This run uses the IHP SG13G2 PDK with a modified .lib file. The gates' delay, capacitance and power values were changed, so the results differ from those of the original IHP SG13G2. The other PDK files (.lef, .gds, wire RC) are unchanged.

--- src/rtl/slu_pkg.sv ---
// Shared types for the sensitivity logic unit: reduction mode encoding and FSM states.
package slu_pkg;

    typedef enum logic [1:0] {
        MODE_AND  = 2'd0,
        MODE_OR   = 2'd1,
        MODE_XOR  = 2'd2,
        MODE_NAND = 2'd3
    } mode_e;

    typedef enum logic {
        PRIME = 1'b0,
        RUN   = 1'b1
    } state_e;

endpackage

--- src/rtl/slu_reduce.sv ---
// Combinational bitwise fold of N W-bit operands; the mode selects AND, OR, XOR or NAND.
module slu_reduce
    import slu_pkg::*;
#(
    parameter int unsigned W = 8,
    parameter int unsigned N = 2
) (
    input  logic [N*W-1:0] in_data_i,
    input  logic [1:0]     mode_i,
    output logic [W-1:0]   y_o
);

    logic [W-1:0] and_r;
    logic [W-1:0] or_r;
    logic [W-1:0] xor_r;

    always_comb begin
        and_r = '1;
        or_r  = '0;
        xor_r = '0;
        for (int unsigned i = 0; i < N; i++) begin
            and_r = and_r & in_data_i[i*W +: W];
            or_r  = or_r  | in_data_i[i*W +: W];
            xor_r = xor_r ^ in_data_i[i*W +: W];
        end
    end

    always_comb begin
        y_o = '0;
        unique case (mode_e'(mode_i))
            MODE_AND:  y_o = and_r;
            MODE_OR:   y_o = or_r;
            MODE_XOR:  y_o = xor_r;
            MODE_NAND: y_o = ~and_r;
            default:   y_o = '0;
        endcase
    end

endmodule

--- src/rtl/sens_logic_unit.sv ---
// Registered reduction that re-evaluates only on a sensitive operand change, a mode change,
// a forced request or the priming edge after reset; flags when the held result is stale.
module sens_logic_unit
    import slu_pkg::*;
#(
    parameter int unsigned W     = 8,
    parameter int unsigned N     = 2,
    parameter int unsigned CNT_W = 16
) (
    input  logic             clk,
    input  logic             rst_n,
    input  logic [N*W-1:0]   in_data_i,
    input  logic [N-1:0]     sens_mask_i,
    input  logic [1:0]       mode_i,
    input  logic             force_eval_i,
    output logic [W-1:0]     y_o,
    output logic             y_valid_o,
    output logic             stale_o,
    output logic [CNT_W-1:0] eval_cnt_o
);

    state_e           state_q;
    logic [N*W-1:0]   prev_data_q;
    logic [1:0]       prev_mode_q;
    logic [W-1:0]     y_q;
    logic             y_valid_q;
    logic             stale_q, stale_d;
    logic [CNT_W-1:0] cnt_q, cnt_d;
    logic [N-1:0]     delta;
    logic             trigger;
    logic [W-1:0]     red;

    slu_reduce #(
        .W (W),
        .N (N)
    ) u_reduce (
        .in_data_i (in_data_i),
        .mode_i    (mode_i),
        .y_o       (red)
    );

    always_comb begin
        delta = '0;
        for (int unsigned i = 0; i < N; i++) begin
            delta[i] = (in_data_i[i*W +: W] != prev_data_q[i*W +: W]);
        end
    end

    assign trigger = (state_q == PRIME) | force_eval_i | (mode_i != prev_mode_q) |
                     (|(delta & sens_mask_i));

    always_comb begin
        cnt_d   = (cnt_q == '1) ? cnt_q : cnt_q + CNT_W'(1);
        // Sticky until the next evaluation, even if the operand reverts.
        stale_d = stale_q | (|(delta & ~sens_mask_i));
    end

    always_ff @(posedge clk or negedge rst_n) begin
        if (!rst_n) begin
            state_q     <= PRIME;
            prev_data_q <= '0;
            prev_mode_q <= '0;
            y_q         <= '0;
            y_valid_q   <= 1'b0;
            stale_q     <= 1'b0;
            cnt_q       <= '0;
        end else begin
            state_q     <= RUN;
            prev_data_q <= in_data_i;
            prev_mode_q <= mode_i;
            if (trigger) begin
                y_q       <= red;
                y_valid_q <= 1'b1;
                stale_q   <= 1'b0;
                cnt_q     <= cnt_d;
            end else begin
                y_valid_q <= 1'b0;
                stale_q   <= stale_d;
            end
        end
    end

    assign y_o        = y_q;
    assign y_valid_o  = y_valid_q;
    assign stale_o    = stale_q;
    assign eval_cnt_o = cnt_q;

endmodule

--- config.mk ---
export PLATFORM = ihp-sg13g2
export DESIGN_NAME = sens_logic_unit
export DESIGN_NICKNAME = d
export VERILOG_FILES = /design/src/rtl/slu_pkg.sv /design/src/rtl/slu_reduce.sv /design/src/rtl/sens_logic_unit.sv
export SDC_FILE = /design/constraint.sdc
export NUM_CORES = 1
export LEC_CHECK = 0
export BUFFER_PORTS_ARGS = -buffer_cell sg13g2_buf_2
export CORE_UTILIZATION = 54
export CTS_CLUSTER_SIZE = 6
export DETAILED_ROUTE_END_ITERATION = 10
export LIB_FILES = /design/modified/sg13g2_stdcell_typ_1p20V_25C.lib
export PLACE_DENSITY_LB_ADDON = 0.3
export SLEW_MARGIN = 20
export SYNTH_ARGS = -nofsm -noshare
export SYNTH_HDL_FRONTEND = slang
export SYNTH_SLANG_ARGS = --single-unit
--- constraint.sdc ---
create_clock -name clk -period 1.1 [get_ports clk]
set_input_delay 0.22 -clock clk [delete_from_list [all_inputs] [get_ports clk]]
set_output_delay 0.22 -clock clk [all_outputs]
set_load 0.02 [all_outputs]
--- ihp-sg13g2_excerpts/config.mk ---
# From ihp-sg13g2/config.mk (excerpt)
# The design's config.mk overrides what is set with ?=.
export DONT_USE_CELLS += \
sg13g2_lgcp_1 \
sg13g2_sighold \
sg13g2_slgcp_1 \
sg13g2_dfrbp_2
export CORE_MARGIN ?= 17.5
export PLACE_DENSITY ?= 0.65
export MIN_ROUTING_LAYER    ?= Metal2
export MAX_ROUTING_LAYER    ?= Metal5
--- ihp-sg13g2_excerpts/tech.lef ---
# From ihp-sg13g2/lef/sg13g2_tech.lef (excerpt)
LAYER Metal1
  TYPE ROUTING ;
  DIRECTION HORIZONTAL ;
  PITCH 0.42 ;
  WIDTH 0.16 ;
END Metal1
LAYER Metal2
  TYPE ROUTING ;
  DIRECTION VERTICAL ;
  PITCH 0.48 ;
  WIDTH 0.20 ;
END Metal2
LAYER Metal3
  TYPE ROUTING ;
  DIRECTION HORIZONTAL ;
  PITCH 0.42 ;
  WIDTH 0.20 ;
END Metal3
LAYER Metal4
  TYPE ROUTING ;
  DIRECTION VERTICAL ;
  PITCH 0.48 ;
  WIDTH 0.20 ;
END Metal4
LAYER Metal5
  TYPE ROUTING ;
  DIRECTION HORIZONTAL ;
  PITCH 0.42 ;
  WIDTH 0.20 ;
END Metal5
# From ihp-sg13g2/lef/sg13g2_stdcell.lef (excerpt)
SITE CoreSite
  CLASS CORE ;
  SIZE 0.48 BY 3.78 ;
END CoreSite
--- ihp-sg13g2_excerpts/setRC.tcl ---
# From ihp-sg13g2/setRC.tcl (excerpt)
# kohm/um and pF/um, for estimates until the routed wires are extracted.
set_layer_rc -layer Metal2 -resistance 2.53519E-03 -capacitance 1.69121E-04
set_layer_rc -layer Metal3 -resistance 1.54329E-03 -capacitance 1.82832E-04
set_layer_rc -layer Metal4 -resistance 6.31424E-04 -capacitance 1.66454E-04
set_layer_rc -layer Metal5 -resistance 6.84051E-04 -capacitance 8.57431E-05
set_wire_rc -signal -resistance 2.07259E-03 -capacitance 1.73072E-04
set_wire_rc -clock -resistance 2.48603E-03 -capacitance 1.44812E-04
--- ihp-sg13g2_excerpts/modified/cells.lib ---
/* modified .lib: these are not the original PDK's values */
/* Excerpt of the modified library that the flow read. It holds, for a selection of cell families,
   the type with the most total area after synthesis (run 1). Some cells of the worst setup path
   after layout (run 1) are included. Delay tables are given for some arcs of that path, cut to the
   rows and columns near its slews and loads. Where several tables fit an arc's edges, the slowest
   sets its delay; tables that set no delay on this path are left out. The other tables are samples,
   cut to their first index points. Other cells, attributes and tables are omitted. */
/* /design/modified/sg13g2_stdcell_typ_1p20V_25C.lib (modified) */
library (sg13g2_stdcell_typ_1p20V_25C) {
  delay_model : table_lookup;
  capacitive_load_unit (1,pf);
  leakage_power_unit : "1pW";
  time_unit : "1ns";
  voltage_unit : "1V";
  input_threshold_pct_fall : 50;
  input_threshold_pct_rise : 50;
  nom_voltage : 1.2;
  output_threshold_pct_fall : 50;
  output_threshold_pct_rise : 50;
  slew_lower_threshold_pct_fall : 20;
  slew_lower_threshold_pct_rise : 20;
  slew_upper_threshold_pct_fall : 80;
  slew_upper_threshold_pct_rise : 80;
  power_lut_template (POWER_7x7ds1) {
    variable_1 : input_transition_time;
    variable_2 : total_output_net_capacitance;
  }
  lu_table_template (TIMING_DELAY_7x7ds1) {
    variable_1 : input_net_transition;
    variable_2 : total_output_net_capacitance;
  }
  power_lut_template (passive_POWER_7x1ds1) {
    variable_1 : input_transition_time;
  }
  cell (sg13g2_a21oi_1) {
    area : 9.072;
    cell_leakage_power : 135.083;
    pin (Y) {
      direction : "output";
      function : "!((A1*A2)+B1)";
      timing () {
        related_pin : "A1";
        timing_sense : negative_unate;
        timing_type : combinational;
        cell_rise (TIMING_DELAY_7x7ds1) {
          index_1 ("0.0186, 0.0966, 0.174");
          index_2 ("0.001, 0.0234, 0.039");
          values ( \
            "0.0384664, 0.146536, 0.220364", \
            "0.0595712, 0.173153, 0.247328", \
            "0.071124, 0.195531, 0.270649" \
          );
        }
      }
      internal_power () {
        related_pin : "B1";
        rise_power (POWER_7x7ds1) {
          index_1 ("0.0186, 0.0966");
          index_2 ("0.001, 0.0234");
          values ( \
            "0.00222683, 0.00267113", \
            "0.0021678, 0.00242401" \
          );
        }
      }
    }
    pin (A1) {
      direction : "input";
      capacitance : 0.00250155;
      rise_capacitance : 0.00247831;
      fall_capacitance : 0.00252479;
    }
    pin (A2) {
      direction : "input";
      capacitance : 0.00253108;
      rise_capacitance : 0.00256953;
      fall_capacitance : 0.00249262;
    }
    pin (B1) {
      direction : "input";
      capacitance : 0.00238898;
      rise_capacitance : 0.0024475;
      fall_capacitance : 0.00233047;
    }
  }
  cell (sg13g2_and3_1) {
    area : 12.7008;
    cell_leakage_power : 193.594;
    pin (X) {
      direction : "output";
      function : "(A*B*C)";
    }
    pin (A) {
      direction : "input";
      capacitance : 0.00273858;
      rise_capacitance : 0.00273089;
      fall_capacitance : 0.00274626;
    }
    pin (B) {
      direction : "input";
      capacitance : 0.00271556;
      rise_capacitance : 0.00276105;
      fall_capacitance : 0.00267007;
    }
    pin (C) {
      direction : "input";
      capacitance : 0.00272428;
      rise_capacitance : 0.00278274;
      fall_capacitance : 0.00266582;
    }
  }
  cell (sg13g2_and4_1) {
    area : 14.5152;
    pin (X) {
      direction : "output";
      function : "(A*B*C*D)";
      timing () {
        related_pin : "D";
        timing_sense : positive_unate;
        timing_type : combinational;
        cell_rise (TIMING_DELAY_7x7ds1) {
          index_1 ("0.0186, 0.0966");
          index_2 ("0.001, 0.0234");
          values ( \
            "0.113132, 0.180237", \
            "0.135771, 0.203187" \
          );
        }
      }
    }
    pin (A) {
      direction : "input";
      capacitance : 0.00255935;
      rise_capacitance : 0.00254491;
      fall_capacitance : 0.00257379;
    }
    pin (B) {
      direction : "input";
      capacitance : 0.00269545;
      rise_capacitance : 0.00273268;
      fall_capacitance : 0.00265821;
    }
    pin (C) {
      direction : "input";
      capacitance : 0.00269049;
      rise_capacitance : 0.00273777;
      fall_capacitance : 0.0026432;
    }
    pin (D) {
      direction : "input";
      capacitance : 0.00269908;
      rise_capacitance : 0.00275656;
      fall_capacitance : 0.00264159;
    }
  }
  cell (sg13g2_and4_2) {
    area : 16.3296;
    pin (X) {
      direction : "output";
      function : "(A*B*C*D)";
      timing () {
        related_pin : "C";
        timing_sense : positive_unate;
        timing_type : combinational;
        cell_rise (TIMING_DELAY_7x7ds1) {
          index_1 ("0.0186, 0.0966");
          index_2 ("0.001, 0.0468, 0.078");
          values ( \
            "0.132923, 0.212876, 0.25152", \
            "0.156413, 0.236957, 0.27579" \
          );
        }
      }
    }
    pin (A) {
      direction : "input";
      capacitance : 0.00256356;
      rise_capacitance : 0.00255415;
      fall_capacitance : 0.00257299;
    }
    pin (B) {
      direction : "input";
      capacitance : 0.00269199;
      rise_capacitance : 0.00273426;
      fall_capacitance : 0.00264973;
    }
    pin (C) {
      direction : "input";
      capacitance : 0.00268962;
      rise_capacitance : 0.00274189;
      fall_capacitance : 0.00263735;
    }
    pin (D) {
      direction : "input";
      capacitance : 0.00269687;
      rise_capacitance : 0.0027593;
      fall_capacitance : 0.00263443;
    }
  }
  cell (sg13g2_buf_1) {
    area : 7.2576;
    pin (X) {
      direction : "output";
      function : "A";
      timing () {
        related_pin : "A";
        timing_sense : positive_unate;
        timing_type : combinational;
        cell_rise (TIMING_DELAY_7x7ds1) {
          index_1 ("0.0186, 0.0966, 0.174");
          index_2 ("0.0234, 0.039, 0.0648");
          values ( \
            "0.0726485, 0.100101, 0.145416", \
            "0.0940136, 0.121511, 0.166755", \
            "0.107591, 0.135036, 0.180356" \
          );
        }
      }
    }
    pin (A) {
      direction : "input";
      capacitance : 0.00210495;
      rise_capacitance : 0.00213224;
      fall_capacitance : 0.00207767;
    }
  }
  cell (sg13g2_buf_8) {
    area : 23.5872;
    cell_leakage_power : 678.836;
    pin (X) {
      direction : "output";
      function : "A";
    }
    pin (A) {
      direction : "input";
      capacitance : 0.00796618;
      rise_capacitance : 0.00809923;
      fall_capacitance : 0.00783313;
    }
  }
  cell (sg13g2_dfrbpq_1) {
    area : 48.9888;
    cell_leakage_power : 316.52;
    pin (Q) {
      direction : "output";
      function : "IQ";
      timing () {
        related_pin : "CLK";
        timing_sense : non_unate;
        timing_type : rising_edge;
        cell_rise (TIMING_DELAY_7x7ds1) {
          index_1 ("0.0186, 0.0966");
          index_2 ("0.001, 0.0234");
          values ( \
            "0.103166, 0.146227", \
            "0.127963, 0.171403" \
          );
        }
      }
    }
    pin (CLK) {
      direction : "input";
      capacitance : 0.00324053;
      rise_capacitance : 0.00347414;
      fall_capacitance : 0.00296797;
      internal_power () {
        rise_power (passive_POWER_7x1ds1) {
          index_1 ("0.0186, 0.0966, 0.174");
          values ( \
            "0.015576, 0.0150313, 0.0150685" \
          );
        }
      }
    }
    pin (D) {
      direction : "input";
      capacitance : 0.00166096;
      rise_capacitance : 0.00164915;
      fall_capacitance : 0.00167277;
    }
    pin (RESET_B) {
      direction : "input";
      capacitance : 0.00595139;
      rise_capacitance : 0.00596301;
      fall_capacitance : 0.0059417;
    }
    ff (IQ,IQN) {
      clear : "RESET_B'";
      clocked_on : "CLK";
      next_state : "D";
    }
  }
  cell (sg13g2_inv_1) {
    area : 5.4432;
    cell_leakage_power : 50.4026;
    pin (Y) {
      direction : "output";
      function : "!(A)";
      timing () {
        related_pin : "A";
        timing_sense : negative_unate;
        timing_type : combinational;
        cell_rise (TIMING_DELAY_7x7ds1) {
          index_1 ("0.0186, 0.0966, 0.174");
          index_2 ("0.001, 0.0234");
          values ( \
            "0.0170687, 0.0704644", \
            "0.0330617, 0.105725", \
            "0.0410512, 0.133655" \
          );
        }
      }
    }
    pin (A) {
      direction : "input";
      capacitance : 0.00237998;
      rise_capacitance : 0.00242294;
      fall_capacitance : 0.00233704;
    }
  }
  cell (sg13g2_mux2_1) {
    area : 18.144;
    cell_leakage_power : 199.535;
    pin (X) {
      direction : "output";
      function : "(!S*A0)+(S*A1)";
      timing () {
        related_pin : "A0";
        timing_sense : positive_unate;
        timing_type : combinational;
        cell_rise (TIMING_DELAY_7x7ds1) {
          index_1 ("0.0186, 0.0966, 0.174");
          index_2 ("0.001, 0.0234");
          values ( \
            "0.0482127, 0.0913093", \
            "0.0698852, 0.113185", \
            "0.0846331, 0.128478" \
          );
        }
      }
    }
    pin (A0) {
      direction : "input";
      capacitance : 0.00241908;
      rise_capacitance : 0.00245602;
      fall_capacitance : 0.00238213;
    }
    pin (A1) {
      direction : "input";
      capacitance : 0.00250961;
      rise_capacitance : 0.0025464;
      fall_capacitance : 0.00247282;
    }
    pin (S) {
      direction : "input";
      capacitance : 0.00439377;
      rise_capacitance : 0.00443403;
      fall_capacitance : 0.00435351;
    }
  }
  cell (sg13g2_nand2_1) {
    area : 7.2576;
    cell_leakage_power : 90.9951;
    pin (Y) {
      direction : "output";
      function : "!(A*B)";
    }
    pin (A) {
      direction : "input";
      capacitance : 0.00320338;
      rise_capacitance : 0.00324968;
      fall_capacitance : 0.00315708;
    }
    pin (B) {
      direction : "input";
      capacitance : 0.00330571;
      rise_capacitance : 0.00343659;
      fall_capacitance : 0.00317482;
    }
  }
  cell (sg13g2_nand3_1) {
    area : 9.072;
    pin (Y) {
      direction : "output";
      function : "!(A*B*C)";
      timing () {
        related_pin : "B";
        timing_sense : negative_unate;
        timing_type : combinational;
        cell_fall (TIMING_DELAY_7x7ds1) {
          index_1 ("0.0186, 0.0966");
          index_2 ("0.001, 0.0234");
          values ( \
            "0.0341215, 0.120732", \
            "0.0507526, 0.142762" \
          );
        }
      }
    }
    pin (A) {
      direction : "input";
      capacitance : 0.00319654;
      rise_capacitance : 0.00323647;
      fall_capacitance : 0.00315662;
    }
    pin (B) {
      direction : "input";
      capacitance : 0.00334053;
      rise_capacitance : 0.00345755;
      fall_capacitance : 0.00322352;
    }
    pin (C) {
      direction : "input";
      capacitance : 0.00330688;
      rise_capacitance : 0.00344128;
      fall_capacitance : 0.00317248;
    }
  }
  cell (sg13g2_nor3_1) {
    area : 9.072;
    cell_leakage_power : 65.608;
    pin (Y) {
      direction : "output";
      function : "!(A+B+C)";
    }
    pin (A) {
      direction : "input";
      capacitance : 0.00270988;
      rise_capacitance : 0.00267312;
      fall_capacitance : 0.00274664;
    }
    pin (B) {
      direction : "input";
      capacitance : 0.00272003;
      rise_capacitance : 0.00271139;
      fall_capacitance : 0.00272869;
    }
    pin (C) {
      direction : "input";
      capacitance : 0.00260888;
      rise_capacitance : 0.00267856;
      fall_capacitance : 0.00253921;
    }
  }
  cell (sg13g2_nor3_2) {
    area : 16.3296;
    pin (Y) {
      direction : "output";
      function : "!(A+B+C)";
      timing () {
        related_pin : "B";
        timing_sense : negative_unate;
        timing_type : combinational;
        cell_rise (TIMING_DELAY_7x7ds1) {
          index_1 ("0.0186, 0.0966");
          index_2 ("0.001, 0.0468");
          values ( \
            "0.0362306, 0.150861", \
            "0.0499764, 0.167153" \
          );
        }
      }
    }
    pin (A) {
      direction : "input";
      capacitance : 0.00518372;
      rise_capacitance : 0.00512452;
      fall_capacitance : 0.00524292;
    }
    pin (B) {
      direction : "input";
      capacitance : 0.00517662;
      rise_capacitance : 0.00517513;
      fall_capacitance : 0.0051781;
    }
    pin (C) {
      direction : "input";
      capacitance : 0.00501466;
      rise_capacitance : 0.00516884;
      fall_capacitance : 0.00486049;
    }
  }
  cell (sg13g2_o21ai_1) {
    area : 9.072;
    cell_leakage_power : 79.7832;
    pin (Y) {
      direction : "output";
      function : "!((A1+A2)*B1)";
      timing () {
        related_pin : "A1";
        timing_sense : negative_unate;
        timing_type : combinational;
        cell_rise (TIMING_DELAY_7x7ds1) {
          index_1 ("0.0186, 0.0966, 0.174");
          index_2 ("0.001, 0.0234, 0.039");
          values ( \
            "0.051468, 0.172193, 0.254858", \
            "0.0734182, 0.197145, 0.280027", \
            "0.0876907, 0.218499, 0.301685" \
          );
        }
      }
    }
    pin (A1) {
      direction : "input";
      capacitance : 0.00340527;
      rise_capacitance : 0.00349882;
      fall_capacitance : 0.00331171;
    }
    pin (A2) {
      direction : "input";
      capacitance : 0.00337401;
      rise_capacitance : 0.00356282;
      fall_capacitance : 0.0031852;
    }
    pin (B1) {
      direction : "input";
      capacitance : 0.00324173;
      rise_capacitance : 0.00333262;
      fall_capacitance : 0.00315084;
    }
  }
  cell (sg13g2_or2_1) {
    area : 9.072;
    cell_leakage_power : 91.916;
    pin (X) {
      direction : "output";
      function : "(A+B)";
      timing () {
        related_pin : "A";
        timing_sense : positive_unate;
        timing_type : combinational;
        cell_rise (TIMING_DELAY_7x7ds1) {
          index_1 ("0.0186, 0.0966");
          index_2 ("0.001, 0.0234");
          values ( \
            "0.0293107, 0.0636173", \
            "0.0486358, 0.0832146" \
          );
        }
      }
    }
    pin (A) {
      direction : "input";
      capacitance : 0.00219719;
      rise_capacitance : 0.00218878;
      fall_capacitance : 0.00220559;
    }
    pin (B) {
      direction : "input";
      capacitance : 0.00204444;
      rise_capacitance : 0.00209057;
      fall_capacitance : 0.00199829;
    }
  }
  cell (sg13g2_tiehi) {
    area : 7.2576;
    cell_leakage_power : 49.9368;
    pin (L_HI) {
      direction : "output";
      function : "1";
    }
  }
  cell (sg13g2_xnor2_1) {
    area : 14.5152;
    cell_leakage_power : 198.662;
    pin (Y) {
      direction : "output";
      function : "!(A^B)";
      internal_power () {
        related_pin : "B";
        rise_power (POWER_7x7ds1) {
          index_1 ("0.0186, 0.0966, 0.174");
          index_2 ("0.001, 0.0234");
          values ( \
            "0.0070001, 0.00697101", \
            "0.00670337, 0.00684211", \
            "0.00670828, 0.00685437" \
          );
        }
      }
    }
    pin (A) {
      direction : "input";
      capacitance : 0.00646506;
      rise_capacitance : 0.00650323;
      fall_capacitance : 0.00642689;
    }
    pin (B) {
      direction : "input";
      capacitance : 0.00585156;
      rise_capacitance : 0.00587605;
      fall_capacitance : 0.00582706;
    }
  }
  cell (sg13g2_xor2_1) {
    area : 14.5152;
    pin (X) {
      direction : "output";
      function : "(A^B)";
      timing () {
        related_pin : "B";
        timing_sense : positive_unate;
        timing_type : combinational;
        when : "!A";
        cell_fall (TIMING_DELAY_7x7ds1) {
          index_1 ("0.0186, 0.0966");
          index_2 ("0.001, 0.0234");
          values ( \
            "0.0404822, 0.070938", \
            "0.056089, 0.087267" \
          );
        }
      }
    }
    pin (A) {
      direction : "input";
      capacitance : 0.00660706;
      rise_capacitance : 0.0066857;
      fall_capacitance : 0.00652841;
    }
    pin (B) {
      direction : "input";
      capacitance : 0.00590595;
      rise_capacitance : 0.00599929;
      fall_capacitance : 0.00581262;
    }
  }
}
The following results are with the modified .lib, not the original.
* Word-level counts from Yosys, hierarchy flattened
Index checks and enable logic that the tools add are counted.
** Word-level totals
- Register bits :: 45
- Input port bits :: 23
- Output and inout bits :: 26
- Word-level logic and storage cells :: 35
** Cells by class
- $add $sub $neg :: 1
- Equality and inequality tests :: 7
- Muxes and demuxes :: 3
- Bitwise logic cells :: 13
- Reduce and logical (&&, ||, !) cells :: 4
** Operators by type and width (number)
- case mux 8 bit (4 select lines) :: 1
- adder 16 x 1 -> 16 bit, second input constant :: 1
- == test 16 bit, second input constant :: 1
- != test 8 bit :: 2
- AND 8 bit :: 1
- inverter 8 bit :: 1
- bitwise OR 8 bit :: 1
- XOR 8 bit :: 1
- AND 2 bit :: 2
- == test 2 bit, second input constant :: 2
- bitwise OR 1 bit :: 4
- OR reduction 2 bit :: 2
- == test 2 x 1 -> 1 bit, second input constant :: 1
- logical NOT 2 bit :: 1
- 2-to-1 mux 1 bit :: 2
- != test 2 bit :: 1
- inverter 1 bit :: 2
- inverter 2 bit :: 1
- AND reduction 2 bit :: 1

* Logic depth before layout (Yosys ltp)
Gate-level depths: netlist (run 1).
- Depth in word-level cells :: 5
- Mapped depth :: 8
- Mapped depth without buffers :: 7

* Modules after synthesis
From an unflattened synthesis (run 1), not the netlist that was laid out.
** Unflattened totals
- Cell total of the unflattened synthesis :: 181
- Area, all modules :: 3763.1 µm²
** Modules (own cells, without submodules)
- sens_logic_unit :: instances 1, cells an instance 137, area an instance 3302.2 µm², sequential area each 2204.5 µm²
- slu_reduce :: instances 1, cells an instance 44, area an instance 460.9 µm², sequential area each 0.0 µm²

* Worst setup path before layout (run 1)
Ideal clock, no wire load.
- Kind :: register to register
- Start point :: reg cnt_q[1] (netlist: eval_cnt_o[1])
- End point :: reg cnt_q[5] (netlist: eval_cnt_o[5])
- Library setup time :: 0.078 ns
- Arrival time :: 0.800 ns
- Data required time :: 1.022 ns
- Slack :: 0.222 ns
- Cell stages (with the launch flop) :: 8
- Path buffers :: 1
- Clock period less this slack :: 0.878 ns
- Path through :: dfrbpq_1 > nand3_1 > nor3_2 > and4_2 > and4_1 > buf_8 > nor4_1 > xor2_1
** Between the ends
- Word-level cells in the longest chain between the ends :: 3
- Elaborated cells between the ends (all ways) :: 4
- Those cells by class :: add/sub: 1; eq/ne: 1; bitwise: 1; reduce/logical: 1
** Ends and longest elaborated chain
- start, declared :: line sens_logic_unit.sv:28 : logic [CNT_W-1:0] cnt_q, cnt_d;
- start signal, assigned :: line sens_logic_unit.sv:75 : cnt_q <= cnt_d;
- branches (longest 3 deep; another with adder 16 x 1 -> 16 bit)
Several ways; the timed one is not identified.
A chain may end at the register's enable or synchronous reset.

* Worst setup path in the final report (run 1)
- Start point :: reg cnt_q[1] (netlist: eval_cnt_o[1])
- End point :: reg cnt_q[8] (netlist: eval_cnt_o[8])
The elaborated chain is that of the path after synthesis.

* Cells and area after synthesis (run 1), for the excerpt's cell types
** Instances and area
- dfrbpq_1 :: number 45, area 2204.5 µm²
- xnor2_1 :: number 18, area 261.3 µm²
- a21oi_1 :: number 24, area 217.7 µm²
- mux2_1 :: number 11, area 199.6 µm²
- xor2_1 :: number 10, area 145.2 µm²
- nand2_1 :: number 18, area 130.6 µm²
- nor3_1 :: number 12, area 108.9 µm²
- o21ai_1 :: number 7, area 63.5 µm²
- inv_1 :: number 10, area 54.4 µm²
- nand3_1 :: number 6, area 54.4 µm²
- nor3_2 :: number 3, area 49.0 µm²
- and3_1 :: number 2, area 25.4 µm²
- buf_8 :: number 1, area 23.6 µm²
- buf_1 :: number 3, area 21.8 µm²
- or2_1 :: number 2, area 18.1 µm²
- and4_2 :: number 1, area 16.3 µm²
- and4_1 :: number 1, area 14.5 µm²
- tiehi :: number 1, area 7.3 µm²
- types not in the excerpt (7) :: number 23, area 215.9 µm²
- all cells :: number 198, area 3832.0 µm²

* Cell delays on the worst setup path of the routed design (run 1)
Loads are pin plus wire capacitance. Wire resistance can move a delay away from a plain table lookup.
** Launch
- Kind :: register to register
- Clock arrival at the launching flip-flop :: 0.1298 ns
** Arc by arc
- dfrbpq_1 :: timing arc CLK to Q, edges rise to rise, wire delay to the input 0.0000 ns, input slew 0.0269 ns, fanout 4, output load 0.0193 pF, arc delay 0.1409 ns
- nand3_1 :: timing arc B to Y, edges rise to fall, wire delay to the input 0.0002 ns, input slew 0.0566 ns, fanout 2, output load 0.0118 pF, arc delay 0.0851 ns
- nor3_2 :: timing arc B to Y, edges fall to rise, wire delay to the input 0.0002 ns, input slew 0.0759 ns, fanout 2, output load 0.0085 pF, arc delay 0.0654 ns
- and4_2 :: timing arc C to X, edges rise to rise, wire delay to the input 0.0001 ns, input slew 0.0520 ns, fanout 4, output load 0.0170 pF, arc delay 0.1710 ns
- and4_1 :: timing arc D to X, edges rise to rise, wire delay to the input 0.0001 ns, input slew 0.0544 ns, fanout 3, output load 0.0133 pF, arc delay 0.1603 ns
- buf_1 :: timing arc A to X, edges rise to rise, wire delay to the input 0.0002 ns, input slew 0.0622 ns, fanout 8, output load 0.0349 pF, arc delay 0.1047 ns
- nor3_1 :: timing arc B to Y, edges rise to fall, wire delay to the input 0.0000 ns, input slew 0.0931 ns, fanout 1, output load 0.0085 pF, arc delay 0.0430 ns
- xor2_1 :: timing arc B to X, edges fall to fall, wire delay to the input 0.0001 ns, input slew 0.0297 ns, fanout 1, output load 0.0022 pF, arc delay 0.0444 ns
** At the end point
- Arrival time :: 0.9453 ns
- Data required time :: 1.1570 ns
- Slack :: 0.2117 ns

The following results are with the modified .lib, not the original.
==> summary.md, run 1 <==
| Metric | Value |
|---|---|
| Status | completed |
| Fin nets | 291 |
| Buffers plus inverters on the worst setup path | 1 |
| Final Setup Violations | 0 |
| Die height | 119 um |
| ANT cells | 0 |
| Die area | 0.0142 mm2 |
| Delay-heaviest family, CP | simple AND/OR/NAND/NOR gates |
| Crit-path max FO | 8 |
| Normalized max-slew margin | 95.2% |
| CORE AREA | 0.00663 mm2 |
| Seq/Total Area, Yosys | 57.5% |
| Root buffer selected by CTS | buf_4 |
| Switch Pwr | 933 uW |
| Comb power frac | 15.1% |
| Number of buffers created by CTS | 9 |
| Static Leak | 135 nW |
| Htree depth | 3 |
| Core Rows | 21 |
| Share of power burned in registers | 69.9% |
| Critical Path Start Type | flop |
| R2r worst-path depth | 7 |
| Setup bufs post-CTS | 0 |
| Hold Crit Start | in_data_i[6] |
| Synth cell types | 25 |
| Setup crit end kind | flop |
| Design Area, Final | 0.00450 mm2 |
| Fmax | 1.13 GHz |
| Setup tns final | 0 ps |
| Post-DRT Antenna Nets | 0 |
| R2R setup slack | 210 ps |
| Ports | 49 |
| Worst min-delay path category | in -> reg |
| Post-synth top flop | dfrbpq_1 |
| RR Startpoint | eval_cnt_o[1] |
| Yosys warning total | 1 |
| Hpwl dp | 5000 um |
| Cell count after synthesis | 198 |
| Post-Syn Area | 0.00383 mm2 |
| Pre-antenna DRT Iters | 4 |
| Final period utilization | 80.8% |
| Pin count of the biggest net entering global routing | 9 |
| Worst path cell trace | nand3_1 > nor3_2 > and4_2 > and4_1 > buf_1 > nor3_1 > xor2_1 |
| Hold path endpoint | prev_data_q[6] |
| Worst hold stages | 1 |
| Fin. Hold Viols | 0 |
| Fin crit period | 888 ps |
| Layout cell share with drive strength beyond 1 | 24.9% |
| CTS sink cnt | 45 |
| Worst slack, placed | 135 ps |
| Crit path kind | reg -> reg |
| Hold buffers post-CTS | 0 |
| Largest area contributor in the netlist | dfrbpq_1 |
| Crit path arrival time | 950 ps |
| PD cells | 1190 mW/mm2 |
| Routed vias/inst | 5.67 |
| Max-fanout violation count | 0 |
| Area share of the leading cell type in the synthesized netlist | 57.5% |
| Seq cells post-synth | 45 |
| Worst-margin pin slew | 120 ps |
| Worst skew pair latency | 130 ps |
| Routed Wire Length | 6260 um |
| Cells after DPL | 257 |
| Clock Path Buffers | 2 |
| Synth-to-layout area growth | 17.5% |
| First-pass GRT wire length | 9860 um |
| Number of global-route vias before repair | 1620 |
| Max Slew Vio Count | 0 |
| CTS clk-pin slew, worst paths | 30 ps |
| Max-Cap Viols | 0 |
| Mean Syn Cell Area | 19.4 um2 |
| WL/cell | 23.3 um |
| Area after DPL | 0.00433 mm2 |
| Die X | 119 um |
| Crit Reg-Reg Endpoint | eval_cnt_o[8] |
| Hold WS | 159 ps |
| Critical Path RT | 1160 ps |
| Clock Skews | 1.76 ps |
| Worst path max stage delay | 170 ps |
| Unrepaired setup endpoints after global routing | no |
| Area contributors post-synth | dfrbpq_1, xnor2_1, a21oi_1 |
| Tapcells | 0 |
| Clock network fraction of design power | 15.0% |
| Post-Layout Cell Count | 269 |
| 1st-iter DRT viols | 67 |
| Total Power | 5.35 mW |
| Min setup slack post-route | 212 ps |
| Net Sw Frac | 17.4% |
| DRC | 0 |
| Antenna violations before repair | 0 |
| Via count | 1525 |
| Input/output buffers | 48 |
| PostCTS Resize Cnt | 0 |
| Effective utilization at floorplan | 57.8% |
| Worst path slowest cell | and4_2 |
| Peak supply drop | 0.0173 V |
| CTS tree | done |
| Final GP Congestion | 0.501 |
| Grt total ovfl | 0 |
| Gr usage total | 6.33% |
| Final Util | 67.9% |
| Syn nets | 221 |
| P_int | 4.42 mW |
-- placed cells by master (no fill, tap or decap) --
| cell | netlist | routed |
|---|---|---|
| buf_2 | 1 | 51 |
| dfrbpq_1 | 45 | 45 |
| a21oi_1 | 24 | 24 |
| xnor2_1 | 18 | 18 |
| nand2_1 | 18 | 18 |
| buf_1 | 3 | 14 |
| nor3_1 | 12 | 12 |
| buf_4 | 1 | 12 |
| mux2_1 | 11 | 11 |
| inv_1 | 10 | 10 |
| xor2_1 | 10 | 10 |
| nor2_1 | 10 | 10 |
| o21ai_1 | 7 | 7 |
| nand3_1 | 6 | 6 |
| nand4_1 | 5 | 5 |
| nor4_1 | 4 | 4 |
| nor3_2 | 3 | 3 |
| and3_1 | 2 | 2 |
| or2_1 | 2 | 2 |
| and2_1 | 1 | 1 |
| and4_2 | 1 | 1 |
| and4_1 | 1 | 1 |
| a21o_1 | 1 | 1 |
| tiehi | 1 | 1 |
-- area by class of cell --
type                    instances  area [um2]
tie cells                       1        7.26
flip-flops and latches         45        2200
multi-input cells             136        1500
clock buffers                  12         174
repair buffers                 65         564
inverters                      10        54.4
fillers                       325        2130
-- how the worst max path moves through the flow --
stage / start / endpoint / slack [ps] / cells past startpoint
final: eval_cnt_o[1] / eval_cnt_o[8] / 210 / 7
after global routing: eval_cnt_o[1] / eval_cnt_o[1] / 150 / 7
after CTS: eval_cnt_o[1] / eval_cnt_o[1] / 210 / 7
after detailed placement: in_data_i[5] / y_o[1] / 140 / 8
after global placement: in_data_i[5] / eval_cnt_o[5] / 150 / 9
after floorplan: eval_cnt_o[1] / eval_cnt_o[5] / 220 / 7
-- cells in the mapped netlist, types with 4 or more instances --
master    count
a21oi_1      24
dfrbpq_1     45
inv_1        10
mux2_1       11
nand2_1      18
nand3_1       6
nand4_1       5
nor2_1       10
nor3_1       12
nor4_1        4
o21ai_1       7
xnor2_1      18
xor2_1       10
-- sequential cells by signal, indices dropped and copies added, names as in the netlist --
| signal | cells |
|---|---|
| eval_cnt_o | 16 |
| prev_mode_q | 2 |
| state_q | 1 |
| prev_data_q | 16 |
| stale_o | 1 |
| y_valid_o | 1 |
| y_o | 8 |
-- worst register-to-register path, stage delays in order (launching register included) --
cell and delay (ps):
dfrbpq_1 140, nand3_1 90, nor3_2 70, and4_2 170, and4_1 160, buf_1 100, nor3_1 40, xor2_1 40
-- power groups by stage --
stage | logic [mW] | registers [mW] | clock network [mW]
after floorplan | 0.331 | 3.88 | 0
after global placement | 0.810 | 3.76 | 0
after detailed placement | 0.815 | 3.77 | 0
after CTS | 0.824 | 3.75 | 0.819
after global routing | 0.890 | 3.78 | 0.884
final | 0.807 | 3.74 | 0.802
-- metal layers --
metal,GRT usage [%],wire (um)
Metal2,14.9,3300
Metal3,10.9,2910
Metal4,0,48
Metal5,0,0
-- cells by family (layout without fill, tap and decap cells) --
family	after synthesis	after routing	share of synthesized area [%]
and+or+nand+nor	65	65	15.6
DFF	45	45	57.5
AOI/OAI and AO/OA	32	32	7.67
xor gates and xnor gates	28	28	10.6
buffers and inverters	16	87	3.22
muxes	11	11	5.21
other	1	1	0.189
Note: power is estimated with default switching activity, not from simulation.
==> run 2: changes to the inputs <==
ABC_AREA = 1   (was not set)
CORE_UTILIZATION = 50   (was 54)
clock period = 0.8 ns   (was 1.1 ns; I/O delays follow)
The following results are with the modified .lib, not the original.
==> run 2 against run 1 <==
The flow now finishes with violations (setup timing). Hold slack lost 68 ps. Clock power grew 51%. Flip-flop and latch count is the same. Final area grew 14%. Register-to-register slack lost 240 ps. First-iteration DRC count grew 36%. Cell count grew 30%. Utilization shrank 2.4 points. Synthesized area grew 6.5%. Critical endpoint is now eval_cnt_o[12]. Largest cell class unchanged. Highest routed layer unchanged.
==> summary.md, run 2 <==
| Metric | Value |
|---|---|
| Final Setup Violations | 11 |
| Failing checks | setup timing |
| Number of global-route vias before repair | 1966 |
| Number of buffers created by CTS | 9 |
| Yosys warning total | 1 |
| CTS sink cnt | 45 |
| 1st-iter DRT viols | 91 |
| Area share of the leading cell type in the synthesized netlist | 54.0% |
| Design Area, Final | 0.00511 mm2 |
| Clock Path Buffers | 2 |
| Gr usage total | 6.92% |
| Area after DPL | 0.00475 mm2 |
| Ports | 49 |
| Die area | 0.0157 mm2 |
| Worst path cell trace | inv_2 > nor3_2 > nand3_1 > nor3_2 > nand3_1 > nor3_2 > nand2_2 > nor3_2 > buf_1 > buf_2 > nor2_1 > xnor2_1 |
| Post-Syn Area | 0.00408 mm2 |
| Syn nets | 271 |
| Cell count after synthesis | 248 |
| Synth top cells by count | dfrbpq_1, inv_1, nor2_1, xnor2_1 |
| Unrepaired setup endpoints after global routing | yes |
| Crit path top cell by count | nor3_2 |
| PD cells | 1610 mW/mm2 |
| CTS clk-pin slew, worst paths | 30 ps |
| First-pass GRT wire length | 12000 um |
| Worst skew pair latency | 130 ps |
| Setup crit end kind | flop |
| Grt total ovfl | 0 |
| R2r worst-path depth | 12 |
| Crit-path max FO | 4 |
| Mean Syn Cell Area | 16.5 um2 |
| Die height | 125 um |
| Commonest non-fill, non-tap cell in the layout | buf_2 |
| Critical Path Start Type | flop |
| Most frequent cells in the layout | buf_2, dfrbpq_1, inv_1, buf_1, nor2_1 |
| Synth cell types | 23 |
| CTS tree | done |
| Min setup slack post-route | -25.9 ps |
| Layout cell share with drive strength beyond 1 | 33.4% |
| Max Slew Vio Count | 0 |
| Pre-antenna DRT Iters | 4 |
| Tapcells | 0 |
| Static Leak | 166 nW |
| Die X | 125 um |
| Antenna violations before repair | 0 |
| Seq/Total Area, Yosys | 54.0% |
| Input/output buffers | 48 |
| Htree depth | 3 |
| Pin count of the biggest net entering global routing | 9 |
| Most frequent cell after synthesis | dfrbpq_1 |
| Setup tns final | -129 ps |
| Core Rows | 23 |
| Multi-input logic area | 0.00167 mm2 |
| Hpwl dp | 5820 um |
| Max-Cap Viols | 0 |
| Critical Path RT | 860 ps |
| Status | finished with violations |
| WL/cell | 21.0 um |
| Routed vias/inst | 5.18 |
| Post-synth top flop | dfrbpq_1 |
| Worst path slowest cell | dfrbpq_2 |
| Fmax | 1.21 GHz |
| Clock Skews | 3.53 ps |
| ANT cells | 0 |
| Peak supply drop | 0.0118 V |
| Final period utilization | 103% |
| FF/Latch Area | 0.00221 mm2 |
| Crit path arrival time | 880 ps |
| Routed Wire Length | 7340 um |
| Worst min-delay path category | in -> reg |
| Seq cells post-synth | 45 |
| Fin crit period | 826 ps |
| Effective utilization at floorplan | 52.3% |
| CORE AREA | 0.00780 mm2 |
| Via count | 1812 |
| Crit path kind | reg -> reg |
| Normalized max-slew margin | 92.1% |
| Fin nets | 368 |
| Synth-to-layout area growth | 25.2% |
| Area contributors post-synth | dfrbpq_1, xnor2_1, nor2_2 |
| Post-DRT Antenna Nets | 0 |
| Worst path max stage delay | 120 ps |
| # fillers | 409 |
| Final GP Congestion | 0.495 |
| DRC | 0 |
| Worst-margin pin slew | 198 ps |
| Fin. Hold Viols | 0 |
| Worst hold stages | 1 |
| Largest area contributor in the netlist | dfrbpq_1 |
| Max-fanout violation count | 0 |
| Root buffer selected by CTS | buf_4 |
[run 2: logic make-up (layout without fill, tap and decap cells)]
logic type | Yosys count | after routing | share of synthesized area [%]
other cells | 1 | 1 | 0.178
flops | 45 | 45 | 54.0
compound gates | 19 | 19 | 4.22
buf+inv | 42 | 144 | 6.67
simple gates | 115 | 115 | 25.7
xor+xnor | 26 | 26 | 9.25
[run 2: layer usage]
layer / up-vias / wire length [um] / track usage [%]
Metal5: - / 0 / 0
Metal4: 0 / 97 / 0
Metal3: 17 / 3320 / 10.8
Metal2: 776 / 3920 / 17.7
Metal1: 1019 / - / -
[run 2: stage by stage]
| step | cells | utilization [%] | total power, mW | setup slack (ps) | hold slack (ps) |
|---|---|---|---|---|---|
| after floorplan | 248 | - | 6.27 | -91.6 | 181 |
| after global placement | 327 | 60.9 | 6.91 | 24.9 | 188 |
| after detailed placement | 327 | 60.9 | 6.94 | 8.84 | 189 |
| after CTS | 343 | 63.5 | 8.17 | 17.9 | 82.8 |
| after global routing | 350 | 65.5 | 8.54 | -97.1 | 74.2 |
| final | 350 | 65.5 | 8.21 | -25.9 | 91.0 |
[run 2: path summary, 6_finish.rpt]
kind	startpoint	to	slack (ps)
setup / recovery	eval_cnt_o[2]	eval_cnt_o[12]	-30
hold / removal	in_data_i[15]	prev_data_q[15]	90
setup reg to reg	eval_cnt_o[2]	eval_cnt_o[12]	-30
hold reg to reg	eval_cnt_o[11]	eval_cnt_o[11]	200
max in group asynchronous	rst_n	eval_cnt_o[6]	420
min in group asynchronous	rst_n	eval_cnt_o[14]	170
[run 2: report_power, final]
| part | switching (mW) | internal [mW] |
|---|---|---|
| Sequential | 0.199 | 5.00 |
| Combinational | 0.918 | 0.873 |
| Clock | 0.534 | 0.680 |
[run 2: cell type report]
| class | instances | area share [%] |
|---|---|---|
| clock buffer | 16 | 3.98 |
| sequential | 45 | 43.3 |
| timing repair buffer | 91 | 15.9 |
| multi-input combinational | 160 | 32.7 |
| inverter | 37 | 4.05 |
| tie | 1 | 0.142 |
[run 2: repair_timing]
item                                    4_1_cts  5_1_grt
hold buffers                                  0        0
setup buffers                                 0        7
endpoints found under the setup margin        0       15
gates resized for setup                       0       18
[run 2: critical path: cells and delay by family, from the launching register on]
kind	cells	cell delay, ps
AND/OR/NAND/NOR	8	460
buffers and inverters	3	130
flip-flops	1	120
XOR/XNOR	1	40
==> run 3: changes to the inputs <==
==> constraint.sdc (replaced) <==
create_clock -name clk -period 0.8 [get_ports clk]
set_input_delay 0.04 -clock clk [delete_from_list [all_inputs] [get_ports clk]]
set_output_delay 0.04 -clock clk [all_outputs]
set_load 0.02 [all_outputs]
The following results are with the modified .lib, not the original.
==> run 3 against run 2 <==
The run still ends with setup timing unresolved. Critical path depth did not move. Utilization is 1.9 points higher. Sequential share of layout area down 1.2 points. Combinational power about the same. Final area up 2.9%. Global-route usage increased by 0.24 points.
==> summary.md, run 3 (synthesized netlist as in run 2, its figures left out) <==
| Metric | Value |
|---|---|
| Status | finished with violations |
| Failing checks | setup timing |
| Post-DRT Antenna Nets | 0 |
| Die area | 0.0157 mm2 |
| First-pass GRT wire length | 12400 um |
| WL/cell | 21.3 um |
| Worst-margin pin slew | 192 ps |
| Clock Path Buffers | 2 |
| Final Util | 67.4% |
| Fmax | 1.22 GHz |
| Number of buffers created by CTS | 9 |
| Routed Wire Length | 7530 um |
| Hpwl dp | 5650 um |
| Grt total ovfl | 0 |
| Share of power burned in registers | 63.3% |
| CTS clk-pin slew, worst paths | 30 ps |
| DRC | 0 |
| CTS tree | done |
| 1st-iter DRT viols | 119 |
| Gr usage total | 7.15% |
| Die X | 125 um |
| Effective utilization at floorplan | 52.3% |
| Max-Cap Viols | 0 |
| Worst skew pair latency | 140 ps |
| Root buffer selected by CTS | buf_4 |
| Critical Path RT | 860 ps |
| Max-fanout violation count | 0 |
| Synth-to-layout area growth | 28.9% |
| Final period utilization | 102% |
| Hold WS | 65.3 ps |
| Fin nets | 371 |
| Comb power frac | 21.8% |
| Tapcells | 0 |
| ANT cells | 0 |
| Htree depth | 3 |
| Setup crit end kind | flop |
| PD cells | 1560 mW/mm2 |
| Min setup slack post-route | -19.8 ps |
| Net Sw Frac | 19.9% |
| Switch Pwr | 1.63 mW |
| Number of global-route vias before repair | 2004 |
| Crit path kind | reg -> reg |
| Critical Path Start Type | flop |
| Design Area, Final | 0.00526 mm2 |
| Routed vias/inst | 5.25 |
| Max Slew Vio Count | 0 |
| Final GP Congestion | 0.498 |
| Area after DPL | 0.00468 mm2 |
| P_int | 6.56 mW |
| Commonest non-fill, non-tap cell in the layout | buf_2 |
| Worst min-delay path category | in -> async |
| Unrepaired setup endpoints after global routing | yes |
| Total Power | 8.19 mW |
| Cells after DPL | 321 |
| Final Setup Violations | 7 |
| Via count | 1854 |
| Layout cell share with drive strength beyond 1 | 28.3% |
| Input/output buffers | 48 |
| Crit-path max FO | 7 |
| CORE AREA | 0.00780 mm2 |
| Normalized max-slew margin | 92.4% |
| Die height | 125 um |
| Ports | 49 |
| Fin crit period | 820 ps |
| CTS sink cnt | 45 |
| Clock Skews | 6.00 ps |
| Most frequent cells in the layout | buf_2, dfrbpq_1, inv_1 |
| Static Leak | 162 nW |
| Core Rows | 23 |
| Pre-antenna DRT Iters | 4 |
| Peak supply drop | 0.0108 V |
| Fin. Hold Viols | 0 |
| Pin count of the biggest net entering global routing | 9 |
| Post-Layout Cell Count | 353 |
| Clock network fraction of design power | 14.9% |
| Crit path arrival time | 880 ps |
| Antenna violations before repair | 0 |
-- run 3: cell types whose count changed in the layout (fill, tap and decap cells not counted), moves of 2 or more --
cell / previous run / this run
buf_1: 34 / 30
buf_2: 57 / 44
buf_8: 2 / 4
dlygate4sd2_1: 0 / 5
dlygate4sd3_1: 0 / 13
nor3_1: 7 / 13
nor3_2: 11 / 5
-- run 3: what timing repair did --
item                                    in CTS  in global routing
gates resized for setup                      0                 23
hold endpoints to repair                    18                  0
pin swaps                                    1                 15
hold buffers                                18                  0
endpoints found under the setup margin       2                 25
cloned                                       0                  0
setup buffers                                1                  4
-- run 3: final timing paths --
kind / slack [ps] / endpoint / depth (start not counted) / startpoint
min in group clk: 70 / prev_data_q[5] / 1 / in_data_i[5]
min reg2reg: 200 / eval_cnt_o[15] / 1 / eval_cnt_o[15]
min: 70 / eval_cnt_o[4] / 1 / rst_n
max in group asynchronous: 540 / eval_cnt_o[5] / 2 / rst_n
max reg2reg: -20 / eval_cnt_o[2] / 12 / eval_cnt_o[0]
max: -20 / eval_cnt_o[2] / 12 / eval_cnt_o[0]
-- run 3: worst max-delay path, cell delays in order, from the launching register on --
cell and delay [ps]:
dfrbpq_2 130, nand2_2 40, nor3_2 40, nand3_1 60, nor3_2 60, nand3_1 80, nor3_2 60, nand2_2 40
nor3_2 70, buf_2 60, buf_8 40, nor3_1 20, nor2_2 30
-- run 3: per-stage QoR --
step / setup TNS (ps) / worst slack (ps)
after floorplan: -1130 / -91.6
after global placement: 0 / 42.1
after detailed placement: 0 / 5.55
after CTS: 0 / 2.02
after global routing: -1040 / -86.7
final: -83.0 / -19.8
-- run 3: metal layers --
metal | GRT usage [%] | wire length, um
Metal5 | 0 | 0
Metal4 | 0 | 156
Metal3 | 11.0 | 3440
Metal2 | 18.5 | 3930
-- run 3: layout make-up --
type                            instances  area [um2]
Tie cell                                1        7.26
Sequential cell                        45        2210
Clock buffer                           16         203
Fill cell                             386        2540
Inverter                               37         205
Multi-Input combinational cell        160        1640
Timing Repair Buffer                   94         996
-- run 3: power by group through the flow --
stage                     clock network, mW  logic (mW)  registers [mW]
after floorplan                           0       0.815            5.46
after detailed placement                  0        1.71            5.22
after CTS                              1.25        1.78            5.18
after global routing                   1.34        1.96            5.21
after global placement                    0        1.68            5.21
final                                  1.22        1.79            5.18
